==> src/rtl/adc_sched_pkg.sv <==
// Shared definitions for the ADC sample scheduler: state encoding, converter
// width and accumulator sizing.
package adc_sched_pkg;

  localparam int ADC_WIDTH = 12;

  typedef logic [2:0] state_t;

  localparam state_t ST_IDLE    = 3'd0;
  localparam state_t ST_REQ     = 3'd1;
  localparam state_t ST_WAIT_LO = 3'd2;
  localparam state_t ST_ACCUM   = 3'd3;
  localparam state_t ST_PUBLISH = 3'd4;

  // Summing 2^avg_log2 full-scale samples needs avg_log2 extra bits of headroom.
  function automatic int acc_width(input int avg_log2);
    return ADC_WIDTH + avg_log2;
  endfunction

endpackage

==> src/rtl/sync_2ff.sv <==
// Two-flop synchronizer for a single-bit level crossing into the local clock.
module sync_2ff (
  input  logic clk_i,
  input  logic rst_ni,
  input  logic d_i,
  output logic q_o
);

  logic meta_q;
  logic sync_q;

  // Metastability-settling pipeline.
  always_ff @(posedge clk_i or negedge rst_ni) begin
    if (!rst_ni) begin
      meta_q <= 1'b0;
      sync_q <= 1'b0;
    end else begin
      meta_q <= d_i;
      sync_q <= meta_q;
    end
  end

  assign q_o = sync_q;

endmodule

==> src/rtl/adc_sample_scheduler.sv <==
// Periodically requests dual ADC conversions, averages 2^AVG_LOG2 of them per
// channel and publishes the result, with overrun and timeout supervision.
module adc_sample_scheduler
  import adc_sched_pkg::*;
#(
  parameter int PERIOD_CYCLES  = 50000,
  parameter int AVG_LOG2       = 2,
  parameter int TIMEOUT_CYCLES = 200000
) (
  input  logic                 CLOCK_50MHz,
  input  logic                 RESET_n,
  input  logic                 ENABLE,
  output logic                 ADC_START,
  input  logic                 ADC_BUSY,
  input  logic [ADC_WIDTH-1:0] ADC_DATA0,
  input  logic [ADC_WIDTH-1:0] ADC_DATA1,
  output logic [ADC_WIDTH-1:0] PADDLE0,
  output logic [ADC_WIDTH-1:0] PADDLE1,
  output logic                 VALID,
  output logic                 TIMEOUT_ERR,
  output logic                 OVERRUN
);

  localparam int ACC_W = acc_width(AVG_LOG2);
  localparam int PER_W = (PERIOD_CYCLES > 1) ? $clog2(PERIOD_CYCLES) : 1;
  localparam int TO_W  = (TIMEOUT_CYCLES > 1) ? $clog2(TIMEOUT_CYCLES) : 1;
  localparam int CNT_W = AVG_LOG2 + 1;

  localparam logic [PER_W-1:0] PER_LAST = PER_W'(PERIOD_CYCLES - 1);
  localparam logic [TO_W-1:0]  TO_LAST  = TO_W'(TIMEOUT_CYCLES - 1);
  localparam logic [CNT_W-1:0] CNT_FULL = CNT_W'(1 << AVG_LOG2);

  logic                 busy_s;
  logic                 tick_s;
  logic [PER_W-1:0]     per_q, per_d;
  state_t               state_q, state_d;
  logic [TO_W-1:0]      to_q, to_d;
  logic [ACC_W-1:0]     acc0_q, acc0_d, acc1_q, acc1_d;
  logic [CNT_W-1:0]     cnt_q, cnt_d;
  logic                 start_q, start_d;
  logic                 valid_q, valid_d;
  logic [ADC_WIDTH-1:0] pad0_q, pad0_d, pad1_q, pad1_d;
  logic                 terr_q, terr_d;
  logic                 ovr_q, ovr_d;

  sync_2ff u_busy_sync (
    .clk_i  (CLOCK_50MHz),
    .rst_ni (RESET_n),
    .d_i    (ADC_BUSY),
    .q_o    (busy_s)
  );

  // Sampling period counter; parked at zero while disabled.
  always_comb begin
    tick_s = ENABLE && (per_q == PER_LAST);
    if (!ENABLE || (per_q == PER_LAST)) begin
      per_d = '0;
    end else begin
      per_d = per_q + PER_W'(1);
    end
  end

  // Conversion sequencing, averaging and error flags.
  always_comb begin
    state_d = state_q;
    to_d    = to_q;
    acc0_d  = acc0_q;
    acc1_d  = acc1_q;
    cnt_d   = cnt_q;
    valid_d = 1'b0;
    pad0_d  = pad0_q;
    pad1_d  = pad1_q;
    terr_d  = terr_q;
    ovr_d   = ovr_q;

    if (!ENABLE) begin
      state_d = ST_IDLE;
      to_d    = '0;
      acc0_d  = '0;
      acc1_d  = '0;
      cnt_d   = '0;
      terr_d  = 1'b0;
      ovr_d   = 1'b0;
    end else begin
      if (tick_s && (state_q != ST_IDLE)) begin
        ovr_d = 1'b1;
      end else begin
        ovr_d = ovr_q;
      end

      case (state_q)
        ST_IDLE: begin
          to_d = '0;
          if (tick_s) begin
            state_d = ST_REQ;
          end else begin
            state_d = ST_IDLE;
          end
        end
        ST_REQ, ST_WAIT_LO: begin
          to_d = to_q + TO_W'(1);
          // The timeout covers the whole request/conversion window.
          if (to_q == TO_LAST) begin
            terr_d  = 1'b1;
            acc0_d  = '0;
            acc1_d  = '0;
            cnt_d   = '0;
            state_d = ST_IDLE;
          end else if ((state_q == ST_REQ) && busy_s) begin
            state_d = ST_WAIT_LO;
          end else if ((state_q == ST_WAIT_LO) && !busy_s) begin
            state_d = ST_ACCUM;
          end else begin
            state_d = state_q;
          end
        end
        ST_ACCUM: begin
          acc0_d = acc0_q + ACC_W'(ADC_DATA0);
          acc1_d = acc1_q + ACC_W'(ADC_DATA1);
          cnt_d  = cnt_q + CNT_W'(1);
          if ((cnt_q + CNT_W'(1)) == CNT_FULL) begin
            state_d = ST_PUBLISH;
          end else begin
            state_d = ST_IDLE;
          end
        end
        ST_PUBLISH: begin
          pad0_d  = ADC_WIDTH'(acc0_q >> AVG_LOG2);
          pad1_d  = ADC_WIDTH'(acc1_q >> AVG_LOG2);
          valid_d = 1'b1;
          acc0_d  = '0;
          acc1_d  = '0;
          cnt_d   = '0;
          state_d = ST_IDLE;
        end
        default: begin
          state_d = ST_IDLE;
        end
      endcase
    end

    start_d = (state_d == ST_REQ);
  end

  // State and output registers.
  always_ff @(posedge CLOCK_50MHz or negedge RESET_n) begin
    if (!RESET_n) begin
      per_q   <= '0;
      state_q <= ST_IDLE;
      to_q    <= '0;
      acc0_q  <= '0;
      acc1_q  <= '0;
      cnt_q   <= '0;
      start_q <= 1'b0;
      valid_q <= 1'b0;
      pad0_q  <= '0;
      pad1_q  <= '0;
      terr_q  <= 1'b0;
      ovr_q   <= 1'b0;
    end else begin
      per_q   <= per_d;
      state_q <= state_d;
      to_q    <= to_d;
      acc0_q  <= acc0_d;
      acc1_q  <= acc1_d;
      cnt_q   <= cnt_d;
      start_q <= start_d;
      valid_q <= valid_d;
      pad0_q  <= pad0_d;
      pad1_q  <= pad1_d;
      terr_q  <= terr_d;
      ovr_q   <= ovr_d;
    end
  end

  assign ADC_START   = start_q;
  assign VALID       = valid_q;
  assign PADDLE0     = pad0_q;
  assign PADDLE1     = pad1_q;
  assign TIMEOUT_ERR = terr_q;
  assign OVERRUN     = ovr_q;

endmodule

==> config.mk <==
export PLATFORM = asap7
export DESIGN_NAME = adc_sample_scheduler
export DESIGN_NICKNAME = d
export VERILOG_FILES = /design/src/rtl/adc_sched_pkg.sv /design/src/rtl/sync_2ff.sv /design/src/rtl/adc_sample_scheduler.sv
export SDC_FILE = /design/constraint.sdc
export NUM_CORES = 1
export LEC_CHECK = 0
export BUFFER_PORTS_ARGS = -buffer_cell BUFx2_ASAP7_75t_R
export CORE_ASPECT_RATIO = 0.6
export CORE_MARGIN = 1
export CORE_UTILIZATION = 45
export CORNER = WC
export CTS_CLUSTER_DIAMETER = 25
export CTS_CLUSTER_SIZE = 10
export DETAILED_ROUTE_END_ITERATION = 10
export PLACE_DENSITY = 0.69
export REMOVE_ABC_BUFFERS = 1
export SLEW_MARGIN = 5
export SYNTH_ARGS = -nofsm -noshare
export SYNTH_HDL_FRONTEND = slang
export SYNTH_SLANG_ARGS = --single-unit
==> constraint.sdc <==
# times in ps, capacitances in fF
create_clock -name CLOCK_50MHz -period 920 [get_ports CLOCK_50MHz]
set_clock_uncertainty 5 [all_clocks]
set_input_delay 138 -clock CLOCK_50MHz [delete_from_list [all_inputs] [get_ports CLOCK_50MHz]]
set_output_delay 138 -clock CLOCK_50MHz [all_outputs]
set_load 2 [all_outputs]
==> out/metrics.yaml, run 1 <==
status: "finished, final reports clean"
final_cell_mix: "DFFASRHQNx1, TIEHIx1, INVx1"
period_needed_ps: 736.3
grt_pass1_vias: 5826
port_buffers: 55
slowest_delay_ps: 131
hold_viol_final: 0
power_frac_clock: 0.418
fin_crit_sh: 0.8003
tightest_slew_ps: 224.0
whs_path_depth: 1
fmax_ghz: 1.358
switchingPower_mw: 0.04614
cts_sinks: 98
grt_max_degree: 67
holdPathEnd: "u_busy_sync.meta_q"
place_hpwl_mm: 1.234
vias: 6375
synth_cell_types: 38
busiest_layer: "M2"
reg2reg_depth: 8
drt_iter0_drc: 161
core-area_um2: 199.5
grt_overflow: 0
seq_power_share: 0.427
setup_viol: 0
maxCapViolations: 0
area_growth_pct: 11.55
post-route-util: 0.5167
grt_usage: 0.07937
dieArea_um2: 268.5
peakVddDrop_v: 0.0007437
crit_top_cell: "OR4x2"
route.detailed.drc: 0
ant_nets: 0
slowest_stage: "DFFASRHQNx1"
via_per_inst: 7.203
use_m3: 0.1438
cts_tree: "done"
power_density_nw_per_um2: 1254
cts_root_buf: "BUFx4"
slew_viol_final: 0
switching_share: 0.3570
grt_pass1_wl_mm: 2.761
clock_latency_ps: 99
timing.rr.start: "to_q[0]"
clk_path_buf_depth: 2
hp-class: "in -> reg"
path_max_fanout: 7
crit_arrival_ps: 800
drt-wirelength-per-cell_um: 1.907
yosysSeqAreaShare: 0.4021
ys_ff_latch: 98
setup-tns-final_ps: 0
clkSlewWorstSetupHoldPaths_ps: 43
required_ps: 983
ctsResizeCount: 0
placementRows: 40
internal_power_mw: 0.08193
holdCritStartpoint: "ADC_BUSY"
antenna_cells: 0
synth_warnings: 1
die_h_um: 13.10
avgSynthCellArea_um2: 0.1398
cts_buffers: 9
drive_gt1_frac: 0.3441
htree_num_levels: 3
rrSetupSlack_ps: 184
p_comb_frac: 0.155
die_w_um: 20.50
synthFlopType: "DFFASRHQNx1"
cts_setup_buffers: 0
relSlewSlack: 0.3000
critPathCaptureType: "flop"
m4_usage: 0.02674
worst-path-buf-inv: 0
p_leak_nw: 1156
finalWirelength_mm: 1.688
syn_inst: 661
rsz0062_at_grt: "false"
io_pins: 56
startpoint_type: "flop"
synthArstFlopShare: 1.000
first_pass_iters: 3
reg2reg_to: "to_q[17]"
synth.cell_area_um2: 92.38
cpLargestDelayFamily: "simple AND/OR/NAND/NOR gates"
gr-usage-m2: 0.2018
timing_worst_setup_path_type: "reg -> reg"
place.gp.congestion: 0.5638
hold_buffers: 0
start_util: 0.4632
nNetsFinal: 828
crit_chain: "OR4x2 -> OR4x2 -> OR3x2 -> OR5x1 -> OR3x1 -> OR4x1 -> XOR2x2 -> OA21x2"
[worst register-to-register path: stages, from the launching register on]
cell	delay, ps
DFFASRHQNx1	131
OR4x2	97
OR4x2	88
OR3x2	73
OR5x1	90
OR3x1	67
OR4x1	71
XOR2x2	54
OA21x2	31
[power groups by stage]
stage	Combinational, mW	Sequential [mW]	Clock (mW)
after floorplan	0.0131	0.0569	0
after global placement	0.0193	0.0570	0
after detailed placement	0.0196	0.0570	0
after CTS	0.0197	0.0551	0.0554
after global routing	0.0213	0.0551	0.0586
final	0.0201	0.0551	0.0540
[worst max path at each step]
stage	to	from	slack, ps	cells after the start
final	to_q[17]	to_q[0]	184	8
after detailed placement	to_q[17]	to_q[0]	197	8
after global placement	to_q[17]	to_q[0]	207	8
after floorplan	to_q[17]	to_q[0]	220	8
after global routing	to_q[17]	to_q[0]	173	8
after CTS	to_q[17]	to_q[0]	189	8
[synthesized netlist by cell type (14+ instances only)]
cell type / n / area share
DFFASRHQNx1: 98 / 0.40
OAI21x1: 36 / 0.045
OR3x1: 27 / 0.026
AND3x1: 38 / 0.036
AND2x2: 36 / 0.034
NAND2x1: 46 / 0.044
BUFx2: 30 / 0.024
OR2x2: 22 / 0.021
INVx1: 78 / 0.037
AO21x1: 43 / 0.041
XNOR2x2: 29 / 0.050
OA21x2: 54 / 0.060
OA211x2: 15 / 0.019
AOI21x1: 14 / 0.018
[area by class of cell]
class / count / area (µm²)
clock inverter: 5 / 0.4666
sequential: 98 / 37.15
inverter: 78 / 3.412
tap: 80 / 2.333
tie: 98 / 4.287
clock buffer: 11 / 1.166
timing repair buffer: 62 / 4.797
multi-input combinational: 453 / 49.44
fill: 990 / 96.40
[per-layer routing]
metal	wire length (µm)	vias up
M2	728	3560
M7	0	-
M6	0	0
M4	159	45
M5	40	0
M3	759	324
M1	-	2446
[state kept, by name, summed over array words and instances, names as in the netlist, 3 cells and up]
signal	cells
PADDLE1	12
state_q	3
per_q	16
PADDLE0	12
to_q	18
acc1_q	14
cnt_q	3
acc0_q	14
[stage by stage]
step	instances	worst slack, ps	total power, mW	hold WS (ps)	instance area [µm²]
after floorplan	727	219.9	0.06999	62.23	94.29
after global placement	868	206.7	0.07632	69.40	101.1
after detailed placement	868	197.5	0.07663	68.79	101.1
after CTS	884	188.9	0.1302	24.75	102.7
after global routing	885	172.5	0.1350	16.79	103.1
final	885	183.7	0.1292	28.46	103.1
[cells by family after synthesis]
kind of cell               share of synthesized area
other                                      0.0004735
DFF                                           0.4021
AOI/OAI and AO/OA                             0.2445
xor gates and xnor gates                     0.06771
adders and majority gates                    0.01705
and+or+nand+nor                               0.2060
buffers and inverters                        0.06218
No activity file was read; power rests on OpenSTA's default activity.
==> run 2: changes to the inputs <==
--- a/config.mk
+++ b/config.mk
@@ -5,6 +5,7 @@
 export SDC_FILE = /design/constraint.sdc
 export NUM_CORES = 1
 export LEC_CHECK = 0
+export ABC_AREA = 1
 export BUFFER_PORTS_ARGS = -buffer_cell BUFx2_ASAP7_75t_R
 export CORE_ASPECT_RATIO = 0.6
 export CORE_MARGIN = 1
==> constraint.sdc (replaced) <==
# times in ps, capacitances in fF
create_clock -name CLOCK_50MHz -period 730 [get_ports CLOCK_50MHz]
set_clock_uncertainty 5 [all_clocks]
set_input_delay 109.5 -clock CLOCK_50MHz [delete_from_list [all_inputs] [get_ports CLOCK_50MHz]]
set_output_delay 109.5 -clock CLOCK_50MHz [all_outputs]
set_load 2 [all_outputs]
==> run 2 against run 1 <==
Clock-buffer cell count is 2 lower. Cell count increased by 6.1%. Largest cell class unchanged. Highest routed layer unchanged. Synthesized cell count is 7.4% higher. Register-to-register slack gained 6 ps. Total power up 32%. First-iteration DRC count fell by 15%. Core utilization fell by 0.50 points.
==> out/metrics.yaml, run 2 <==
status: "finished, final reports clean"
startpoint_type: "flop"
ys_ff_latch: 98  # unchanged
power_frac_clock: 0.447  # +0.029
drive_gt1_frac: 0.2205  # -0.1236
m3_length_um: 725  # -4.5%
peakVddDrop_v: 0.0009290  # +25%
cts_sinks: 98  # unchanged
synth_warnings: 1  # unchanged
largest-register: "to_q"
setup-tns-final_ps: 0  # unchanged
internal_power_mw: 0.1014  # +24%
vias: 6227  # -2.3%
ant_nets: 0  # unchanged
largest_register_ffs: 18  # unchanged
final_cell_mix: "INVx1, DFFASRHQNx1, TIEHIx1"
wl_m2_um: 822  # +13%
grt_overflow: 0  # unchanged
synthArstFlopShare: 1.000  # unchanged
seq_power_share: 0.407  # -0.020
via_per_inst: 6.632  # -7.9%
yosys.area.top_type: "DFFASRHQNx1"
slowest_stage: "DFFASRHQNx1"
tightest_slew_ps: 223.2  # -0.8122 ps
grt_pass1_wl_mm: 2.790  # +1.1%
cts_setup_buffers: 0  # unchanged
rsz0062_at_grt: "false"
place.gp.congestion: 0.5559  # -1.4%
cts_tree: "done"
post-route-util: 0.5116  # -0.005039
io_pins: 56  # unchanged
fin_crit_sh: 0.7407  # -0.05963
avgSynthCellArea_um2: 0.1323  # -5.3%
grt_usage: 0.07935  # about the same
grt_max_degree: 57  # -15%
ys_top_cells_by_count: "INVx1, DFFASRHQNx1, NAND2x1"
synth_area_leaders: "DFFASRHQNx1, NAND2x1, INVx1"
die_w_um: 20.66  # +0.77%
p_leak_nw: 1094  # -5.3%
timing_worst_setup_path_type: "reg -> reg"
clock_latency_ps: 105  # +6 ps
cts_root_buf: "BUFx4"
yosysTopAreaCellShare: 0.3953  # -0.006801
syn_inst: 710  # +7.4%
num-fill-cells: 1104  # +12%
worst-path-buf-inv: 2  # +2
hp-class: "in -> reg"
antenna_cells: 0  # unchanged
hold_viol_final: 0  # unchanged
crit_arrival_ps: 610  # -190 ps
route.detailed.drc: 0  # unchanged
slowest_delay_ps: 111  # -20 ps
dieArea_um2: 272.5  # +1.5%
total_power_mw: 0.1703  # +32%
final_common_cell: "INVx1"
die_h_um: 13.19  # +0.73%
core-area_um2: 205.6  # +3.1%
synthFlopType: "DFFASRHQNx1"
finalWirelength_mm: 1.738  # +3.0%
period_needed_ps: 540.7  # -195.6 ps
start_util: 0.4570  # -0.006197
place_hpwl_mm: 1.301  # +5.4%
critPathCaptureType: "flop"
setup_viol: 0  # unchanged
dr_wl_m4_um: 148  # -6.9%
yosysMostFrequentCell: "INVx1"
cpLargestDelayFamily: "simple AND/OR/NAND/NOR gates"
path_max_fanout: 16  # +9
clk_path_buf_depth: 2  # unchanged
switching_share: 0.3983  # +0.04121
nNetsFinal: 880  # +6.3%
maxCapViolations: 0  # unchanged
area_growth_pct: 11.96
clkSlewWorstSetupHoldPaths_ps: 54  # +11 ps
yosysSeqAreaShare: 0.3953  # -0.006801
reg_top3: "to_q (18), per_q (16)"
htree_num_levels: 3  # unchanged
grt_pass1_vias: 5596  # -3.9%
fmax_ghz: 1.849  # +36%
placementRows: 41  # +2.5%
cts_buffers: 9  # unchanged
power_density_nw_per_um2: 1619  # +29%
drt_iter0_drc: 137  # -15%
port_buffers: 55  # unchanged
first_pass_iters: 3  # unchanged
required_ps: 799  # -184 ps
slew_viol_final: 0  # unchanged
crit_chain: "INVx1 -> NAND2x1 -> AND3x4 -> OAI21x1 -> NAND2x2 -> NOR2x2 -> INVx3 -> NAND2x1 -> NOR2x2"
switchingPower_mw: 0.06782  # +47%
p_comb_frac: 0.146  # -0.009
synth_cell_types: 35  # -7.9%
relSlewSlack: 0.3026  # +0.002538
drt-wirelength-per-cell_um: 1.851  # -3.0%
synth.cell_area_um2: 93.97  # +1.7%
[run 2: cell count changes in the layout (fill, tap and decap cells not counted), moves of 20 or more]
cell / change
NOR2x1: +51
INVx1: +44
XNOR2x2: -20
XOR2x2: +21
OR3x1: -23
OA21x2: -43
NAND2x1: +44
[run 2: worst paths after layout]
| check | start | end | cells past startpoint | slack [ps] |
|---|---|---|---|---|
| setup / recovery | state_q[0] | acc0_q[12] | 9 | 189 |
| hold / removal | ADC_BUSY | u_busy_sync.meta_q | 2 | 20 |
| setup reg to reg | state_q[0] | acc0_q[12] | 9 | 189 |
| hold reg to reg | u_busy_sync.meta_q | u_busy_sync.q_o | 1 | 60 |
| max in group asynchronous | RESET_n | acc0_q[2] | 2 | 494 |
| min in group asynchronous | RESET_n | per_q[8] | 1 | 34 |
[run 2: power groups by stage]
stage	clock network, mW	registers (mW)	logic [mW]
floorplan	0	0.0717	0.0170
global placement	0	0.0718	0.0246
detailed placement	0	0.0717	0.0248
CTS	0.0776	0.0693	0.0249
global route	0.0814	0.0694	0.0263
finish	0.0761	0.0693	0.0249
[run 2: kinds of logic after synthesis]
family | after synthesis | share of synthesized area
AOI/OAI and AO/OA | 155 | 0.1849
buffers and inverters | 155 | 0.08301
other | 1 | 0.0004655
and+or+nand+nor | 259 | 0.2652
DFF | 98 | 0.3953
xor gates and xnor gates | 40 | 0.06827
adders and majority gates | 2 | 0.002793
[run 2: through the flow]
stage | hold WS [ps] | worst slack (ps) | instance area (µm²) | std cells
2_1_floorplan | 62.23 | 194.8 | 96.18 | 781
3_3_place_gp | 68.15 | 200.4 | 102.9 | 922
3_5_place_dp | 70.18 | 190.0 | 102.9 | 922
4_1_cts | 15.88 | 189.0 | 105.2 | 939
5_1_grt | 11.20 | 167.2 | 105.2 | 939
6_report | 20.08 | 189.3 | 105.2 | 939
[run 2: layout make-up]
type	count	area [µm²]	area share
clock buffers	9	0.9185	0.008731
clock inverters	7	1.268	0.01206
inverters	129	5.774	0.05488
multi-input cells	456	48.97	0.4655
flip-flops and latches	98	37.15	0.3531
well taps	82	2.391	0.02273
tie cells	98	4.287	0.04074
repair buffers	60	4.447	0.04227
[run 2: timing repair]
item                      4_1_cts  5_1_grt
hold buffers                    1        0
hold endpoints to repair        1        0
gates resized for setup         0        0
[run 2: layer usage]
layer	vias to the layer above	share of wire	global-route usage
M7	-	0	0
M6	0	0	0
M5	0	0.024	0.01787
M4	40	0.085	0.02543
M3	287	0.42	0.1344
M2	3473	0.47	0.2154
M1	2427	-	-
[run 2: worst reg2reg max path, stage by stage, from the launching register on]
cell	delay, ps
DFFASRHQNx1	111
INVx1	29
NAND2x1	34
AND3x4	63
OAI21x1	55
NAND2x2	84
NOR2x2	59
INVx3	32
NAND2x1	24
NOR2x2	17
==> run 3: changes to the inputs <==
--- a/config.mk
+++ b/config.mk
@@ -14,7 +14,7 @@
 export CTS_CLUSTER_DIAMETER = 25
 export CTS_CLUSTER_SIZE = 10
 export DETAILED_ROUTE_END_ITERATION = 10
-export PLACE_DENSITY = 0.69
+export PLACE_DENSITY = 0.71
 export REMOVE_ABC_BUFFERS = 1
 export SLEW_MARGIN = 5
 export SYNTH_ARGS = -nofsm -noshare
==> constraint.sdc (replaced) <==
# times in ps, capacitances in fF
create_clock -name CLOCK_50MHz -period 440 [get_ports CLOCK_50MHz]
set_clock_uncertainty 5 [all_clocks]
set_input_delay 66 -clock CLOCK_50MHz [delete_from_list [all_inputs] [get_ports CLOCK_50MHz]]
set_output_delay 66 -clock CLOCK_50MHz [all_outputs]
set_load 2 [all_outputs]
==> run 3 against run 2 <==
Routed wire length grew 1.8%. Clock power rose by 68%. Global-route usage increased by 0.21 points. First-iteration DRC count fell by 19%.
==> out/metrics.yaml, run 3 (synthesized netlist as in run 2, its figures left out) <==
status: "finished, final reports clean"
antenna_cells: 0  # unchanged
power_frac_clock: 0.447  # about the same
drt-wirelength-per-cell_um: 1.760  # -4.9%
seq_power_share: 0.402  # -0.005
holdCritStartpoint: "ADC_BUSY"
m3_length_um: 738  # +1.8%
cts_buffers: 9  # unchanged
p_comb_frac: 0.151  # +0.005
cts_tree: "done"
cts_root_buf: "BUFx4"
rrSetupSlack_ps: 5  # -184 ps
required_ps: 507  # -292 ps
placementRows: 41  # unchanged
grt_max_degree: 47  # -18%
path_max_fanout: 8  # -8
via_per_inst: 6.545  # -1.3%
grt_overflow: 0  # unchanged
nNetsFinal: 946  # +7.5%
cpLargestDelayFamily: "simple AND/OR/NAND/NOR gates"
clk_path_buf_depth: 2  # unchanged
final_cell_mix: "INVx1, BUFx2, DFFASRHQNx1, TIEHIx1, NAND2x1"
vias: 6578  # +5.6%
peakVddDrop_v: 0.001661  # +79%
largest-register: "to_q"
finalWirelength_mm: 1.769  # +1.8%
crit_chain: "NAND2x2 -> AND2x2 -> OR3x1 -> BUFx3 -> AND2x4 -> BUFx3 -> AOI21x1 -> NOR3x1"
htree_num_levels: 3  # unchanged
slew_viol_final: 0  # unchanged
clkSlewWorstSetupHoldPaths_ps: 49  # -5 ps
route.detailed.drc: 0  # unchanged
place_hpwl_mm: 1.376  # +5.8%
slowest_stage: "DFFASRHQNx1"
wl_m2_um: 835  # +1.6%
dieArea_um2: 272.5  # unchanged
largest_register_ffs: 18  # unchanged
tightest_slew_ps: 177.7  # -45.46 ps
holdPathEnd: "u_busy_sync.meta_q"
first_pass_iters: 4  # +1
critPathCaptureType: "flop"
io_pins: 56  # unchanged
post-route-util: 0.5367  # +0.02503
die_w_um: 20.66  # unchanged
period_needed_ps: 434.6  # -106.1 ps
fmax_ghz: 2.301  # +24%
grt_pass1_wl_mm: 2.897  # +3.8%
slowest_delay_ps: 121  # +10 ps
worst-path-buf-inv: 2  # unchanged
setup-tns-final_ps: 0  # unchanged
fin_crit_sh: 0.9876  # +0.2470
grt_usage: 0.08143  # +0.002074
place.gp.congestion: 0.5433  # -2.3%
area_growth_pct: 17.44
dr_wl_m4_um: 163  # +10%
hold_viol_final: 0  # unchanged
whs_path_depth: 3  # +1
clock_latency_ps: 100  # -4 ps
switchingPower_mw: 0.1012  # +49%
switching_share: 0.3544  # -0.04389
port_buffers: 55  # unchanged
start_util: 0.4570  # unchanged
cts_sinks: 98  # unchanged
ant_nets: 0  # unchanged
die_h_um: 13.19  # unchanged
final_common_cell: "INVx1"
drt_iter0_drc: 111  # -19%
rsz0062_at_grt: "true"
startpoint_type: "flop"
internal_power_mw: 0.1832  # +81%
reg_top3: "to_q (18), per_q (16)"
grt_pass1_vias: 5876  # +5.0%
hp-class: "in -> reg"
crit_top_cell: "BUFx3"
core-area_um2: 205.6  # unchanged
drive_gt1_frac: 0.2806  # +0.06007
relSlewSlack: 0.4446  # +0.1421
setup_viol: 0  # unchanged
reg2reg_to: "acc1_q[12]"
timing_worst_setup_path_type: "reg -> reg"
multiInputGateArea_um2: 49.16  # +0.39%
crit_arrival_ps: 501  # -109 ps
ff_latch_area_um2: 37.15  # unchanged
timing.rr.start: "state_q[1]"
p_leak_nw: 1220  # +11%
reg2reg_depth: 8  # -1
maxCapViolations: 0  # unchanged
num-fill-cells: 1120  # +1.4%
power_density_nw_per_um2: 2589  # +60%
run 3: changes by cell type in the layout (fill, tap and decap cells not counted), sizes merged:
cell,delta
INV,-1
BUF,+69
CKINVDC,-2
run 3: worst max path at each step:
stage / startpoint / to / slack [ps] / cells after the start
after floorplan: state_q[1] / acc0_q[13] / -95 / 8
after global placement: to_q[10] / acc0_q[13] / 11 / 10
after detailed placement: to_q[17] / acc0_q[13] / 3 / 10
after CTS: state_q[1] / acc1_q[12] / 3 / 8
after global routing: to_q[16] / acc0_q[13] / -8 / 10
final: state_q[1] / acc1_q[12] / 5 / 8
run 3: power groups by stage:
| stage | Sequential, mW | Clock, mW | Combinational [mW] |
|---|---|---|---|
| final | 0.115 | 0.128 | 0.0432 |
| after global routing | 0.115 | 0.135 | 0.0457 |
| after CTS | 0.115 | 0.130 | 0.0430 |
| after detailed placement | 0.119 | 0 | 0.0424 |
| after global placement | 0.119 | 0 | 0.0422 |
| after floorplan | 0.119 | 0 | 0.0277 |
run 3: layer usage:
metal / track usage / part of all wire
M7: 0 / 0
M6: 0 / 0
M3: 0.1355 / 0.42
M5: 0.01562 / 0.017
M4: 0.02685 / 0.092
M2: 0.2257 / 0.47
run 3: stage by stage:
step / instance area (µm²) / setup slack, ps / std cells / power, mW / hold slack [ps]
3_5_place_dp: 107.3 / 3.184 / 977 / 0.1613 / 63.36
5_1_grt: 110.4 / -8.054 / 1005 / 0.2956 / 1.290
2_1_floorplan: 96.18 / -95.24 / 781 / 0.1466 / 32.75
3_3_place_gp: 107.3 / 10.71 / 977 / 0.1611 / 66.64
6_report: 110.4 / 5.443 / 1005 / 0.2857 / 9.221
4_1_cts: 109.6 / 2.770 / 998 / 0.2875 / 3.204
run 3: cell type report:
cell class              instances  area share
flip-flops and latches         98      0.3366
repair buffers                126     0.08759
tie cells                      98     0.03884
clock inverters                 4    0.003435
multi-input cells             456      0.4455
well taps                      82     0.02167
inverters                     129     0.05272
clock buffers                  12     0.01361
run 3: timing repair:
action,CTS,global route
gates resized for setup,0,6
setup buffers,2,7
pin swaps,1,6
hold buffers,3,0
hold endpoints to repair,45,0
gates cloned,0,0
setup endpoints to repair,1,18
run 3: worst reg2reg max path, stage by stage, from the launching register on:
cell and delay (ps):
DFFASRHQNx1 121, NAND2x2 40, AND2x2 41, OR3x1 38, BUFx3 41, AND2x4 40
BUFx3 41, AOI21x1 22, NOR3x1 18
